## config.mk

```make
export PLATFORM = ihp-sg13g2
export DESIGN_NAME = recip_table_writer
export DESIGN_NICKNAME = d
export VERILOG_FILES = /design/src/rtl/recip_pkg.sv /design/src/rtl/recip_divider.sv /design/src/rtl/recip_table_writer.sv
export SDC_FILE = /design/constraint.sdc
export NUM_CORES = 1
export LEC_CHECK = 0
export ABC_AREA = 1
export BUFFER_PORTS_ARGS = -buffer_cell sg13g2_buf_2
export CAP_MARGIN = 25
export CORE_ASPECT_RATIO = 0.8
export CORE_MARGIN = 20
export CORE_UTILIZATION = 55
export DETAILED_ROUTE_END_ITERATION = 16
export GPL_TIMING_DRIVEN = 1
export PLACE_DENSITY = 0.79
export SLEW_MARGIN = 20
export SYNTH_ARGS = -nofsm -noshare
export SYNTH_HDL_FRONTEND = slang
export SYNTH_HIERARCHICAL = 1
export SYNTH_SLANG_ARGS = --single-unit
```

## constraint.sdc

```tcl
create_clock -name clk -period 2.3 [get_ports clk]
set_input_delay 0.23 -clock clk [delete_from_list [all_inputs] [get_ports clk]]
set_output_delay 0.23 -clock clk [all_outputs]
set_load 0.02 [all_outputs]
```

## src/rtl/recip_pkg.sv

```systemverilog
// Shared types and constants for the reciprocal coefficient table writer.
package recip_pkg;

   typedef enum logic [1:0] {
      IDLE = 2'd0,
      DIV  = 2'd1,
      OUT  = 2'd2,
      DONE = 2'd3
   } state_t;

   localparam int DIVIDEND  = 256;
   localparam int DIV_STEPS = 9;
   localparam int ADDR_W    = 4;
   localparam int DATA_W    = 16;

   // Dividend, divisor, remainder and bit-counter widths of the divider.
   localparam int DVD_W = 9;
   localparam int DVS_W = 5;
   localparam int REM_W = 5;
   localparam int CNT_W = 4;

   localparam logic [DATA_W-1:0] SAT_VALUE = 16'd255;

endpackage

```

## src/rtl/recip_divider.sv

```systemverilog
// Restoring divider: DIVIDEND / divisor, one quotient bit per step, MSB first.
module recip_divider
   import recip_pkg::*;
(
   input  logic             clk,
   input  logic             rst,
   input  logic             load,
   input  logic             step,
   input  logic [DVS_W-1:0] divisor,
   output logic [DVD_W-1:0] quotient,
   output logic             last_step
);

   localparam logic [DVD_W-1:0] DVD_VEC = DVD_W'(DIVIDEND);

   logic [REM_W-1:0] rem_reg, rem_next;
   logic [DVD_W-1:0] quo_reg, quo_next;
   logic [CNT_W-1:0] cnt_reg, cnt_next;
   logic [REM_W:0]   trial;
   logic [REM_W:0]   divisor_ext;

   assign divisor_ext = (REM_W+1)'(divisor);

   always_comb begin
      rem_next = rem_reg;
      quo_next = quo_reg;
      cnt_next = cnt_reg;
      trial    = {rem_reg, DVD_VEC[cnt_reg]};
      if (load) begin
         rem_next = '0;
         quo_next = '0;
         cnt_next = CNT_W'(DIV_STEPS - 1);
      end else if (step) begin
         // The partial remainder is always below the divisor, so it fits REM_W bits.
         if (trial >= divisor_ext) begin
            rem_next = REM_W'(trial - divisor_ext);
            quo_next = {quo_reg[DVD_W-2:0], 1'b1};
         end else begin
            rem_next = REM_W'(trial);
            quo_next = {quo_reg[DVD_W-2:0], 1'b0};
         end
         cnt_next = cnt_reg - 1'b1;
      end
   end

   always_ff @(posedge clk) begin
      if (rst) begin
         rem_reg <= '0;
         quo_reg <= '0;
         cnt_reg <= '0;
      end else begin
         rem_reg <= rem_next;
         quo_reg <= quo_next;
         cnt_reg <= cnt_next;
      end
   end

   assign quotient  = quo_reg;
   assign last_step = (cnt_reg == '0);

endmodule

```

## src/rtl/recip_table_writer.sv

```systemverilog
// Generates floor(256/(n+1)) for n = 0..LAST_INDEX and writes it over a valid/ready port.
// Optional build macro RECIP_SAT_EN: saturate the address-0 entry to 255 instead of 256.
module recip_table_writer
   import recip_pkg::*;
#(
   parameter int LAST_INDEX = 11
) (
   input  logic              clk,
   input  logic              rst,
   input  logic              start,
   input  logic              wr_ready,
   output logic              wr_valid,
   output logic [ADDR_W-1:0] wr_addr,
   output logic [DATA_W-1:0] wr_data,
   output logic              busy,
   output logic              done
);

   state_t            state_reg, state_next;
   logic [ADDR_W-1:0] index_reg, index_next;
   logic              div_load;
   logic              div_step;
   logic              div_last;
   logic [DVD_W-1:0]  quotient;
   logic [DVS_W-1:0]  divisor;
   logic [DATA_W-1:0] entry_data;

   assign divisor = DVS_W'(index_reg) + DVS_W'(1);

   recip_divider u_divider (
      .clk       (clk),
      .rst       (rst),
      .load      (div_load),
      .step      (div_step),
      .divisor   (divisor),
      .quotient  (quotient),
      .last_step (div_last)
   );

`ifdef RECIP_SAT_EN
   assign entry_data = (index_reg == '0) ? SAT_VALUE : DATA_W'(quotient);
`else
   assign entry_data = DATA_W'(quotient);
`endif

   always_ff @(posedge clk) begin
      if (rst) begin
         state_reg <= IDLE;
         index_reg <= '0;
      end else begin
         state_reg <= state_next;
         index_reg <= index_next;
      end
   end

   always_comb begin
      state_next = state_reg;
      index_next = index_reg;
      div_load   = 1'b0;
      div_step   = 1'b0;
      wr_valid   = 1'b0;
      wr_addr    = '0;
      wr_data    = '0;
      busy       = 1'b0;
      done       = 1'b0;
      case (state_reg)
         IDLE: begin
            if (start) begin
               state_next = DIV;
               index_next = '0;
               div_load   = 1'b1;
            end
         end
         DIV: begin
            busy     = 1'b1;
            div_step = 1'b1;
            // The step taken on the counter==0 cycle produces the final quotient bit.
            if (div_last) begin
               state_next = OUT;
            end
         end
         OUT: begin
            busy     = 1'b1;
            wr_valid = 1'b1;
            wr_addr  = index_reg;
            wr_data  = entry_data;
            if (wr_ready) begin
               if (index_reg == ADDR_W'(LAST_INDEX)) begin
                  state_next = DONE;
               end else begin
                  state_next = DIV;
                  index_next = index_reg + 1'b1;
                  div_load   = 1'b1;
               end
            end
         end
         DONE: begin
            busy       = 1'b1;
            done       = 1'b1;
            state_next = IDLE;
         end
         default: begin
            state_next = IDLE;
         end
      endcase
   end

endmodule
```

# [After elaboration in Yosys (flattened, before gate mapping)]
# Memories as Yosys holds them, arrays and structs flattened.
# Index checks and enable logic that the tools add are counted.
[word_totals] mem_bits_ro=16 output_inout_bits=23 wordCells=53 inputBits=4 regBits=24 memories=1
[memory_table] memory="(no name shown)" words=16 word_bits=1 read_ports=1 rd_ports_with_merged_regs=0 wr=0 line_no="recip_divider.sv:28" text="trial = {rem_reg, DVD_VEC[cnt_reg]};"
[classes] magnitude_cmp=2 mux=24 eq_ne=8 add_sub_neg=4 n_reduce_logical=8
[ops] operator="$mux W4" n=6
[ops] operator="$mux W1" n=9
[ops] operator="$mux W9" n=1
[ops] operator="$mux W2" n=4
[ops] operator="$ne A2 B2 Y1 const B" n=4
[ops] operator="$pmux W2 S4" n=1
[ops] operator="$pmux W4 S2" n=1
[ops] operator="$ge A6 B5 Y1" n=1
[ops] operator="$add A4 B1 Y5 const B" n=1
[ops] operator="$lt A4 B5 Y1 const B" n=1
[ops] operator="$mux W5" n=1
[ops] operator="$sub A5 B5 Y5" n=1
[ops] operator="$add A4 B1 Y4 const B" n=1
[ops] operator="$eq A2 B2 Y1 const B" n=2
[ops] operator="$eq A4 B4 Y1 const B" n=1
[ops] operator="$logic_not A4 Y1" n=1
[ops] operator="$reduce_and A4 Y1" n=1
[ops] operator="$reduce_bool A2 Y1" n=2
[ops] operator="$sub A4 B1 Y4 const B" n=1
[ops] operator="$reduce_and A3 Y1" n=1
[ops] operator="$reduce_or A3 Y1" n=1
[ops] operator="$eq A2 B1 Y1 const B" n=1
[ops] operator="$logic_not A2 Y1" n=1
[ops] operator="$pmux W1 S2" n=1
[ops] operator="$reduce_or A2 Y1" n=1

# [Longest topological paths before layout]
# Gate-level depths: netlist (run 1).
[depth] ltp_word=5 mapped_depth=14 ltp_nobuf=14

# [By module]
# The synthesis (run 1) kept the hierarchy.
[modules_own_cells] mod="recip_divider" area_per_inst_um2=1789.0 n_inst=1 seq_area_each_um2=881.8 cells_per_inst=123
[modules_own_cells] mod="recip_table_writer" area_per_inst_um2=963.4 n_inst=1 seq_area_each_um2=293.9 cells_per_inst=88

# [Least setup slack after synthesis (run 1)]
# OpenSTA, ideal clock, no wires.
[synth_path] path_type="reg2reg" startpoint="reg index_reg[0]" endpoint="reg u_divider.rem_reg[1]" arrival_ps=1075 n_path_buf=0 period_less_slack_ps=1195 path_slack_ps=1105 path_stages_with_launch=15 cell_sequence="dfrbpq_1 xor2_1 inv_2 nor2_1 o21ai_1 nand2_1 nand2_2 nand2_2 nand2_2 nand2_2 nand2_2 nand2_1 nand2_1 nor2_1 nor2_1"
[synth_via] elab_cells_between_ends=9 cone_classes="add/sub (2); order compare (1); eq/ne (1); mux (4); reduce/logical (1)"
[synth_rtl] item="from (decl)" line_no="recip_table_writer.sv:20" text="logic [ADDR_W-1:0] index_reg, index_next;"
[synth_rtl] item="from (signal assigned)" line_no="recip_table_writer.sv:52" text="index_reg <= index_next;"
[synth_rtl] item="$add A4 B1 Y5 *" line_no="recip_table_writer.sv:28" text="assign divisor = DVS_W'(index_reg) + DVS_W'(1);"
[synth_rtl] item="named net divisor[1]" line_no="recip_table_writer.sv:25" text="logic [DVS_W-1:0] divisor;"
[synth_rtl] item="$sub A5 B5 Y5 or $ge A6 B5 Y1 (tied branches)" line_no="recip_divider.sv:36, recip_divider.sv:35"
[synth_rtl] item="$mux W5 *" line_no="recip_divider.sv:35" text="if (trial >= divisor_ext) begin"
[synth_rtl] item="to (signal assigned)" line_no="recip_divider.sv:52" text="rem_reg <= rem_next;"
[synth_rtl] item="to (decl)" line_no="recip_divider.sv:16" text="logic [REM_W-1:0] rem_reg, rem_next;"
# The timed path passes the listed nets; every way through them passes the cells marked *.
# A chain may end at the register's enable or synchronous reset.

# [Worst setup path after layout (run 1)]
[layout_path] startpoint="reg state_reg[0]" endpoint="reg u_divider.quo_reg[3], in the netlist u_divider/quotient[3]"
[layout_via] elab_chain_cells=3 elab_cells_between_ends=6 cone_classes="eq/ne (2); mux (2); reduce/logical (2)"
[layout_lines] item="from (decl)" line_no="recip_table_writer.sv:19" text="state_t state_reg, state_next;"
[layout_lines] item="from (signal assigned)" line_no="recip_table_writer.sv:51" text="state_reg <= state_next;"
[layout_lines] item="$eq A2 B2 Y1 or $logic_not A2 Y1 (tied branches)" line_no="recip_table_writer.sv:66" text="case (state_reg)"
[layout_lines] item="$pmux W1 S2 *" line_no="recip_table_writer.sv:66"
[layout_lines] item="named net div_load" line_no="recip_table_writer.sv:21" text="logic div_load;"
[layout_lines] item="$reduce_or A2 Y1 (no line) *"
[layout_lines] item="to (signal assigned)" line_no="recip_divider.sv:53" text="quo_reg <= quo_next;"
[layout_lines] item="to (decl)" line_no="recip_divider.sv:17" text="logic [DVD_W-1:0] quo_reg, quo_next;"
# Marks and branches as above.

==> summary.md, run 1 <==
| Metric | Value |
|---|---|
| Largest net degree at the start of global routing | 9 |
| Synth area leader | dfrbpq_1 |
| FP Rows | 16 |
| CTS tree | built |
| First-pass GRT wire length | 7720 um |
| Crit share post-route | 0.641 |
| Gr usage total | 0.0552 |
| Hold path depth | 2 |
| Max Slew Vio Count | 0 |
| DP Area | 3090 sq um |
| Routed len/inst | 17.3 um |
| Starting Density | 0.578 |
| Max-fanout violation count | 0 |
| Post_cts resized | 0 |
| # port buffers | 19 |
| Slew @ Worst Pin | 247 ps |
| Clock Sinks | 24 |
| Worst-Skew Late Latency | 190 ps |
| Worst EP required | 2370 ps |
| CTS Buf Count | 5 |
| Ranking of synthesized cells by area | dfrbpq_1 (43%), nand2_1 (9.0%), a21oi_1 (5.9%), nor2_1 (5.8%), nor2b_1 (4.9%) |
| Power Dens Cells | 321 nW/um^2 |
| Hold endpoint | index_reg[2]$_SDFFE_PP0P_ |
| Synthesized area | 2750 sq um |
| Worst R2R Setup Slack | 830 ps |
| Cell count after synthesis | 211 |
| Library cells used by synthesis | 24 |
| Die width | 119 um |
| Slew margin rel. | 0.902 |
| Initial antenna violation count | 0 |
| Fillers | 280 |
| Core footprint | 4760 sq um |
| Comb pwr share | 0.212 |
| Final net count | 264 |
| CP endpoint kind | flop |
| Clock root cell | buf_4 |
| Fmax | 679 MHz |
| Setup tns final | 0 ps |
| DR vias/cell | 4.96 |
| Residual DRC count | 0 |
| Tmin final | 1470 ps |
| Commonest non-fill, non-tap cell in the layout | nand2_1 |
| Area of the multi-input gates | 1310 sq um |
| Clk buf depth | 2 |
| Layout cell share with drive strength beyond 1 | 0.171 |
| IO Pins | 27 |
| Hold Path Class | primary input to flop |
| Net switching power | 0.243 mW |
| Antenna Cells | 0 |
| Post-Syn Area per Cell | 13.0 sq um |
| Power, Total | 1.01 mW |
| Final setup fails | 0 |
| Die Footprint | 12300 sq um |
| Seq. cell area | 1180 sq um |
| Sw Share | 0.239 |
| Post-synthesis sequential area ratio | 0.427 |
| Worst R2R End | u_divider/quotient[3]$_SDFFE_PP0P_ |
| Util after Layout | 0.664 |
| Post-route design area | 3160 sq um |
| Gpl congestion | 0.472 |
| WP data arrival | 1540 ps |
| Synth top area share | 0.427 |
| Detail Route Antenna Nets | 0 |
| Number of global-route vias before repair | 1351 |
| Setup bufs post-CTS | 0 |
| Status | complete, no violations |
| DR pass1 iterations | 4 |
| Commonest cells after routing, fill and taps aside | nand2_1 (34), dfrbpq_1 (24), tiehi (24), nor2_1 (22), inv_1 (22) |
| Detail Placement HPWL | 3680 um |
| Fin. Hold Viols | 0 |
| CP startpoint kind | flop |
| Routed vias | 1279 |
| Power share of the sequential group | 0.621 |
| Worst r2r src | state_reg[0]$_SDFFE_PP0P_ |
| CP Class | flop to flop |
| Hold Crit Start | rst |
| Drt initial violations | 44 |
| Area Overhead vs Synth | 14.9% |
| Grt ovf | 0 |
| Total of max-cap violations | 0 |
| Synthesis Warnings | 4 |
| Reg2Reg Depth | 10 |
| Clock power frac | 0.167 |
| Max reg flops | 9 |
| Final wirelength | 4450 um |
| Max H-tree Level | 2 |
| Pint | 0.771 mW |
| Peak supply drop | 2190 uV |
| Clock Skews | 5.67 ps |
| Hold buffers post-CTS | 0 |
| Die Y | 103 um |
| RSZ-0062 raised after global routing | false |
| P_leak | 106 nW |
| Dominant synthesized flop cell | dfrbpq_1 |
| Synth Register Bits | 24 |
| N_taps | 0 |
| Clock Pin Slew Worst Setup and Hold Paths | 50 ps |
| Crit-path max FO | 8 |
==> critical path: stages, from the launching register on <==
cell      delay [ps]
dfrbpq_1         230
inv_4             60
nand2_2           50
buf_1            140
nor2_2            90
nor2_2            70
nor2b_2          120
nor2_1           210
buf_1            220
o21ai_1           80
a21oi_1           80
==> per-stage QoR <==
stage	cells	hold WS [ps]	worst slack, ps
after detailed placement	253	297	830
after CTS	258	201	811
final	258	203	826
after floorplan	239	276	1110
after global routing	258	205	684
after global placement	253	294	923
==> kinds of logic (layout without fill, tap and decap cells) <==
kind of cell,count (synthesis),in the layout,share of synthesized area
xor+xnor,7,7,0.0369
simple gates,105,105,0.325
compound gates,34,34,0.114
flops,24,24,0.427
other cells,3,31,0.00791
buf+inv,38,57,0.0890
==> metal layers <==
layer | global-route usage | wire length (um)
Metal2 | 0.141 | 2510
Metal3 | 0.0869 | 1930
Metal5 | 0 | 0
Metal4 | 0 | 8
==> synth_stat cells, types with 4 or more instances <==
master	number
nand2_1	34
dfrbpq_1	24
inv_1	22
nor2_1	22
a21oi_1	18
nor2b_1	15
o21ai_1	15
buf_1	11
nand3_1	9
nand2_2	8
nand2b_1	5
nor3_1	4
xnor2_1	4
==> area by class of cell <==
class                      instances  share of cell area
sequential                        24               0.372
clock buffer                       5              0.0229
multi-input combinational        146               0.414
inverter                          26              0.0493
timing repair buffer              26              0.0706
tie                               31              0.0711
==> power by group through the flow <==
stage                     Clock (mW)  Sequential, mW  Combinational [mW]
after floorplan                    0           0.632               0.175
after global placement             0           0.638               0.208
after detailed placement           0           0.638               0.213
after CTS                      0.172           0.631               0.213
after global routing           0.193           0.634               0.243
final                          0.169           0.630               0.215
==> worst max path at each step <==
| stage | from | slack (ps) | to |
|---|---|---|---|
| after CTS | state_reg[0]$_SDFFE_PP0P_ | 810 | u_divider/quotient[2]$_SDFFE_PP0P_ |
| after global placement | state_reg[0]$_SDFFE_PP0P_ | 920 | u_divider/quotient[2]$_SDFFE_PP0P_ |
| after floorplan | index_reg[0]$_SDFFE_PP0P_ | 1110 | u_divider/rem_reg[1]$_SDFFE_PP0P_ |
| final | state_reg[0]$_SDFFE_PP0P_ | 830 | u_divider/quotient[3]$_SDFFE_PP0P_ |
| after global routing | state_reg[0]$_SDFFE_PP0P_ | 680 | u_divider/quotient[2]$_SDFFE_PP0P_ |
| after detailed placement | state_reg[0]$_SDFFE_PP0P_ | 830 | u_divider/quotient[2]$_SDFFE_PP0P_ |
Power figures use the tool's default switching activity.
==> inputs of run 2 (changes only) <==
==> constraint.sdc (replaced) <==
create_clock -name clk -period 1.4 [get_ports clk]
set_input_delay 0.14 -clock clk [delete_from_list [all_inputs] [get_ports clk]]
set_output_delay 0.14 -clock clk [all_outputs]
set_load 0.02 [all_outputs]
==> summary.md, run 2 (synthesized netlist as in run 1, its figures left out) <==
| Metric | Value |
|---|---|
| Status | complete, no violations (unchanged) |
| Clock Pin Slew Worst Setup and Hold Paths | 50 ps (about the same) |
| Gr usage total | 0.0530 (was 0.0552) |
| Detail Route Antenna Nets | 0 (unchanged) |
| Peak supply drop | 3720 uV (was 2190 uV) |
| Drt initial violations | 102 (was 44) |
| CTS tree | built (unchanged) |
| Max incr delay on CP | 230 ps (about the same) |
| Reg2Reg Depth | 11 (was 10) |
| Gpl congestion | 0.473 (was 0.472) |
| Max reg flops | 9 (unchanged) |
| DR pass1 iterations | 4 (unchanged) |
| Total of max-cap violations | 0 (unchanged) |
| Pint | 1.28 mW (was 0.771 mW) |
| Number of global-route vias before repair | 1329 (was 1351) |
| Hold buffers post-CTS | 0 (unchanged) |
| IO Pins | 27 (unchanged) |
| Crit-path max FO | 8 (unchanged) |
| Max-fanout violation count | 0 (unchanged) |
| Clock Skews | 6.51 ps (was 5.67 ps) |
| Max Slew Vio Count | 0 (unchanged) |
| Worst r2r src | index_reg[0]$_SDFFE_PP0P_ (was state_reg[0]$_SDFFE_PP0P_) |
| Post-route design area | 3210 sq um (was 3160 sq um) |
| Smallest hold slack | 105 ps (was 203 ps) |
| WP data arrival | 1410 ps (was 1540 ps) |
| DP Area | 3100 sq um (was 3090 sq um) |
| P_leak | 111 nW (was 106 nW) |
| Final net count | 268 (was 264) |
| Metal2 Wirelength | 2480 um (was 2510 um) |
| Routed len/inst | 16.9 um (was 17.3 um) |
| # port buffers | 19 (unchanged) |
| Antenna Cells | 0 (unchanged) |
| Grt ovf | 0 (unchanged) |
| Comb pwr share | 0.217 (was 0.212) |
| Starting Density | 0.578 (unchanged) |
| Post-route setup slack | 59.2 ps (was 826 ps) |
| Die width | 119 um (unchanged) |
| Residual DRC count | 0 (unchanged) |
| Fin. Hold Viols | 0 (unchanged) |
| Die Footprint | 12300 sq um (unchanged) |
| Commonest non-fill, non-tap cell in the layout | nand2_1 (unchanged) |
| DR vias/cell | 4.85 (was 4.96) |
| CP dominant cell by count | nand2_2 |
| Pre-CTS WS | 45.2 ps (was 830 ps) |
| CP startpoint kind | flop (unchanged) |
| Hold Path Class | primary input to flop (unchanged) |
| Worst path cell trace | nand3_1 > xnor2_1 > xnor2_1 > nand2_2 > nand2_2 > nand2_2 > nand2_2 > nand2_1 > nand2_1 > nor2_1 > nor2_1 (was inv_4 > nand2_2 > buf_1 > nor2_2 > nor2_2 > nor2b_2 > nor2_1 > buf_1 > o21ai_1 > a21oi_1) |
| CP startpoint | index_reg[0]$_SDFFE_PP0P_ (was state_reg[0]$_SDFFE_PP0P_) |
| CTS Buf Count | 5 (unchanged) |
| N_taps | 0 (unchanged) |
| Max H-tree Level | 2 (unchanged) |
| Power Dens Cells | 522 nW/um^2 (was 321 nW/um^2) |
| Worst R2R End | u_divider/rem_reg[1]$_SDFFE_PP0P_ (was u_divider/quotient[3]$_SDFFE_PP0P_) |
| Critical path's slowest cell | dfrbpq_2 (was dfrbpq_1) |
| Core footprint | 4760 sq um (unchanged) |
| FP Rows | 16 (unchanged) |
| Power share of the sequential group | 0.620 (was 0.621) |
| Slew @ Worst Pin | 164 ps (was 247 ps) |
| Fmax | 746 MHz (was 679 MHz) |
| Metal4 wire len | 49 um (was 8 um) |
| Initial antenna violation count | 0 (unchanged) |
| Clock root cell | buf_4 (unchanged) |
| RSZ-0062 raised after global routing | true (was false) |
| Clock power frac | 0.163 (was 0.167) |
| Routed vias | 1270 (was 1279) |
| Slew margin rel. | 0.935 (was 0.902) |
| CP Class | flop to flop (unchanged) |
| Setup crit end | u_divider/rem_reg[1]$_SDFFE_PP0P_ (was u_divider/quotient[3]$_SDFFE_PP0P_) |
| Largest net degree at the start of global routing | 9 (unchanged) |
| Tmin final | 1340 ps (was 1470 ps) |
| Worst-Skew Late Latency | 190 ps (about the same) |
| Layout cell share with drive strength beyond 1 | 0.198 (was 0.171) |
| Final setup fails | 0 (unchanged) |
| Net switching power | 0.398 mW (was 0.243 mW) |
| Hold path depth | 2 (unchanged) |
| CP endpoint kind | flop (unchanged) |
| Clock Sinks | 24 (unchanged) |
| WL Metal3 | 1890 um (was 1930 um) |
| Sw Share | 0.238 (was 0.239) |
| Worst R2R Setup Slack | 60 ps (was 830 ps) |
| Final wirelength | 4420 um (was 4450 um) |
| Clk buf depth | 2 (unchanged) |
| First-pass GRT wire length | 7320 um (was 7720 um) |
| Die Y | 103 um (unchanged) |
| Crit share post-route | 0.958 (was 0.641) |
| Area Overhead vs Synth | 16.7% (was 14.9%) |
| Commonest cells after routing, fill and taps aside | nand2_1 (33), tiehi (24), inv_1 (22), dfrbpq_1 (21), buf_2 (21) (was nand2_1 (34), dfrbpq_1 (24), tiehi (24), nor2_1 (22), inv_1 (22)) |
| Worst EP required | 1470 ps (was 2370 ps) |
| Detail Placement HPWL | 3500 um (was 3680 um) |
[run 2: cell types whose count changed in the layout (fill, tap and decap cells not counted), moves of 2 or more]
cell	change
buf_2	+2
nor2_2	+2
dfrbpq_1	-3
buf_1	+2
dfrbpq_2	+3
nor2_1	-2
[run 2: layer usage]
layer	share of wire	vias up	track usage
Metal4	0.011	0	0
Metal5	0	-	0
Metal2	0.56	515	0.135
Metal1	-	741	-
Metal3	0.43	14	0.0834
[run 2: area by class of cell]
class	count	area (sq um)
fill	246	1550
multi-input combinational	146	1320
sequential	24	1180
timing repair buffer	30	256
tie	31	225
inverter	26	156
clock buffer	5	72.6
[run 2: what timing repair did]
action | in CTS | in global routing
setup endpoints to repair | 0 | 13
endpoints found under the hold margin | 0 | 0
setup buffers | 0 | 3
resized for setup | 0 | 7
[run 2: critical path, delay by kind of cell, from the launching register on]
kind / cells / cell delay (ps)
simple gates: 9 / 630
xor+xnor: 2 / 370
flops: 1 / 230
[run 2: through the flow]
step | TNS (ps) | cells | utilization | power (mW)
after CTS | 0 | 259 | 0.666 | 1.67
after global routing | -113 | 262 | 0.675 | 1.77
after global placement | 0 | 254 | 0.651 | 1.39
after floorplan | 0 | 239 | - | 1.33
after detailed placement | 0 | 254 | 0.651 | 1.40
final | 0 | 262 | 0.675 | 1.68
[run 2: how the worst min path moves through the flow]
| stage | to | startpoint | slack (ps) |
|---|---|---|---|
| 5_1_grt | index_reg[2]$_SDFFE_PP0P_ | rst | 90 |
| 2_1_floorplan | index_reg[2]$_SDFFE_PP0P_ | rst | 190 |
| 4_1_cts | index_reg[2]$_SDFFE_PP0P_ | rst | 100 |
| 3_3_place_gp | u_divider/quotient[4]$_SDFFE_PP0P_ | u_divider/quotient[3]$_SDFFE_PP0P_ | 290 |
| 6_report | index_reg[2]$_SDFFE_PP0P_ | rst | 110 |
| 3_5_place_dp | u_divider/quotient[4]$_SDFFE_PP0P_ | u_divider/quotient[3]$_SDFFE_PP0P_ | 300 |
[run 2: power groups by stage]
stage / Combinational, mW / Sequential (mW) / Clock, mW
global route: 0.410 / 1.04 / 0.314
floorplan: 0.287 / 1.04 / 0
finish: 0.364 / 1.04 / 0.273
detailed placement: 0.349 / 1.05 / 0
CTS: 0.352 / 1.04 / 0.282
global placement: 0.345 / 1.05 / 0
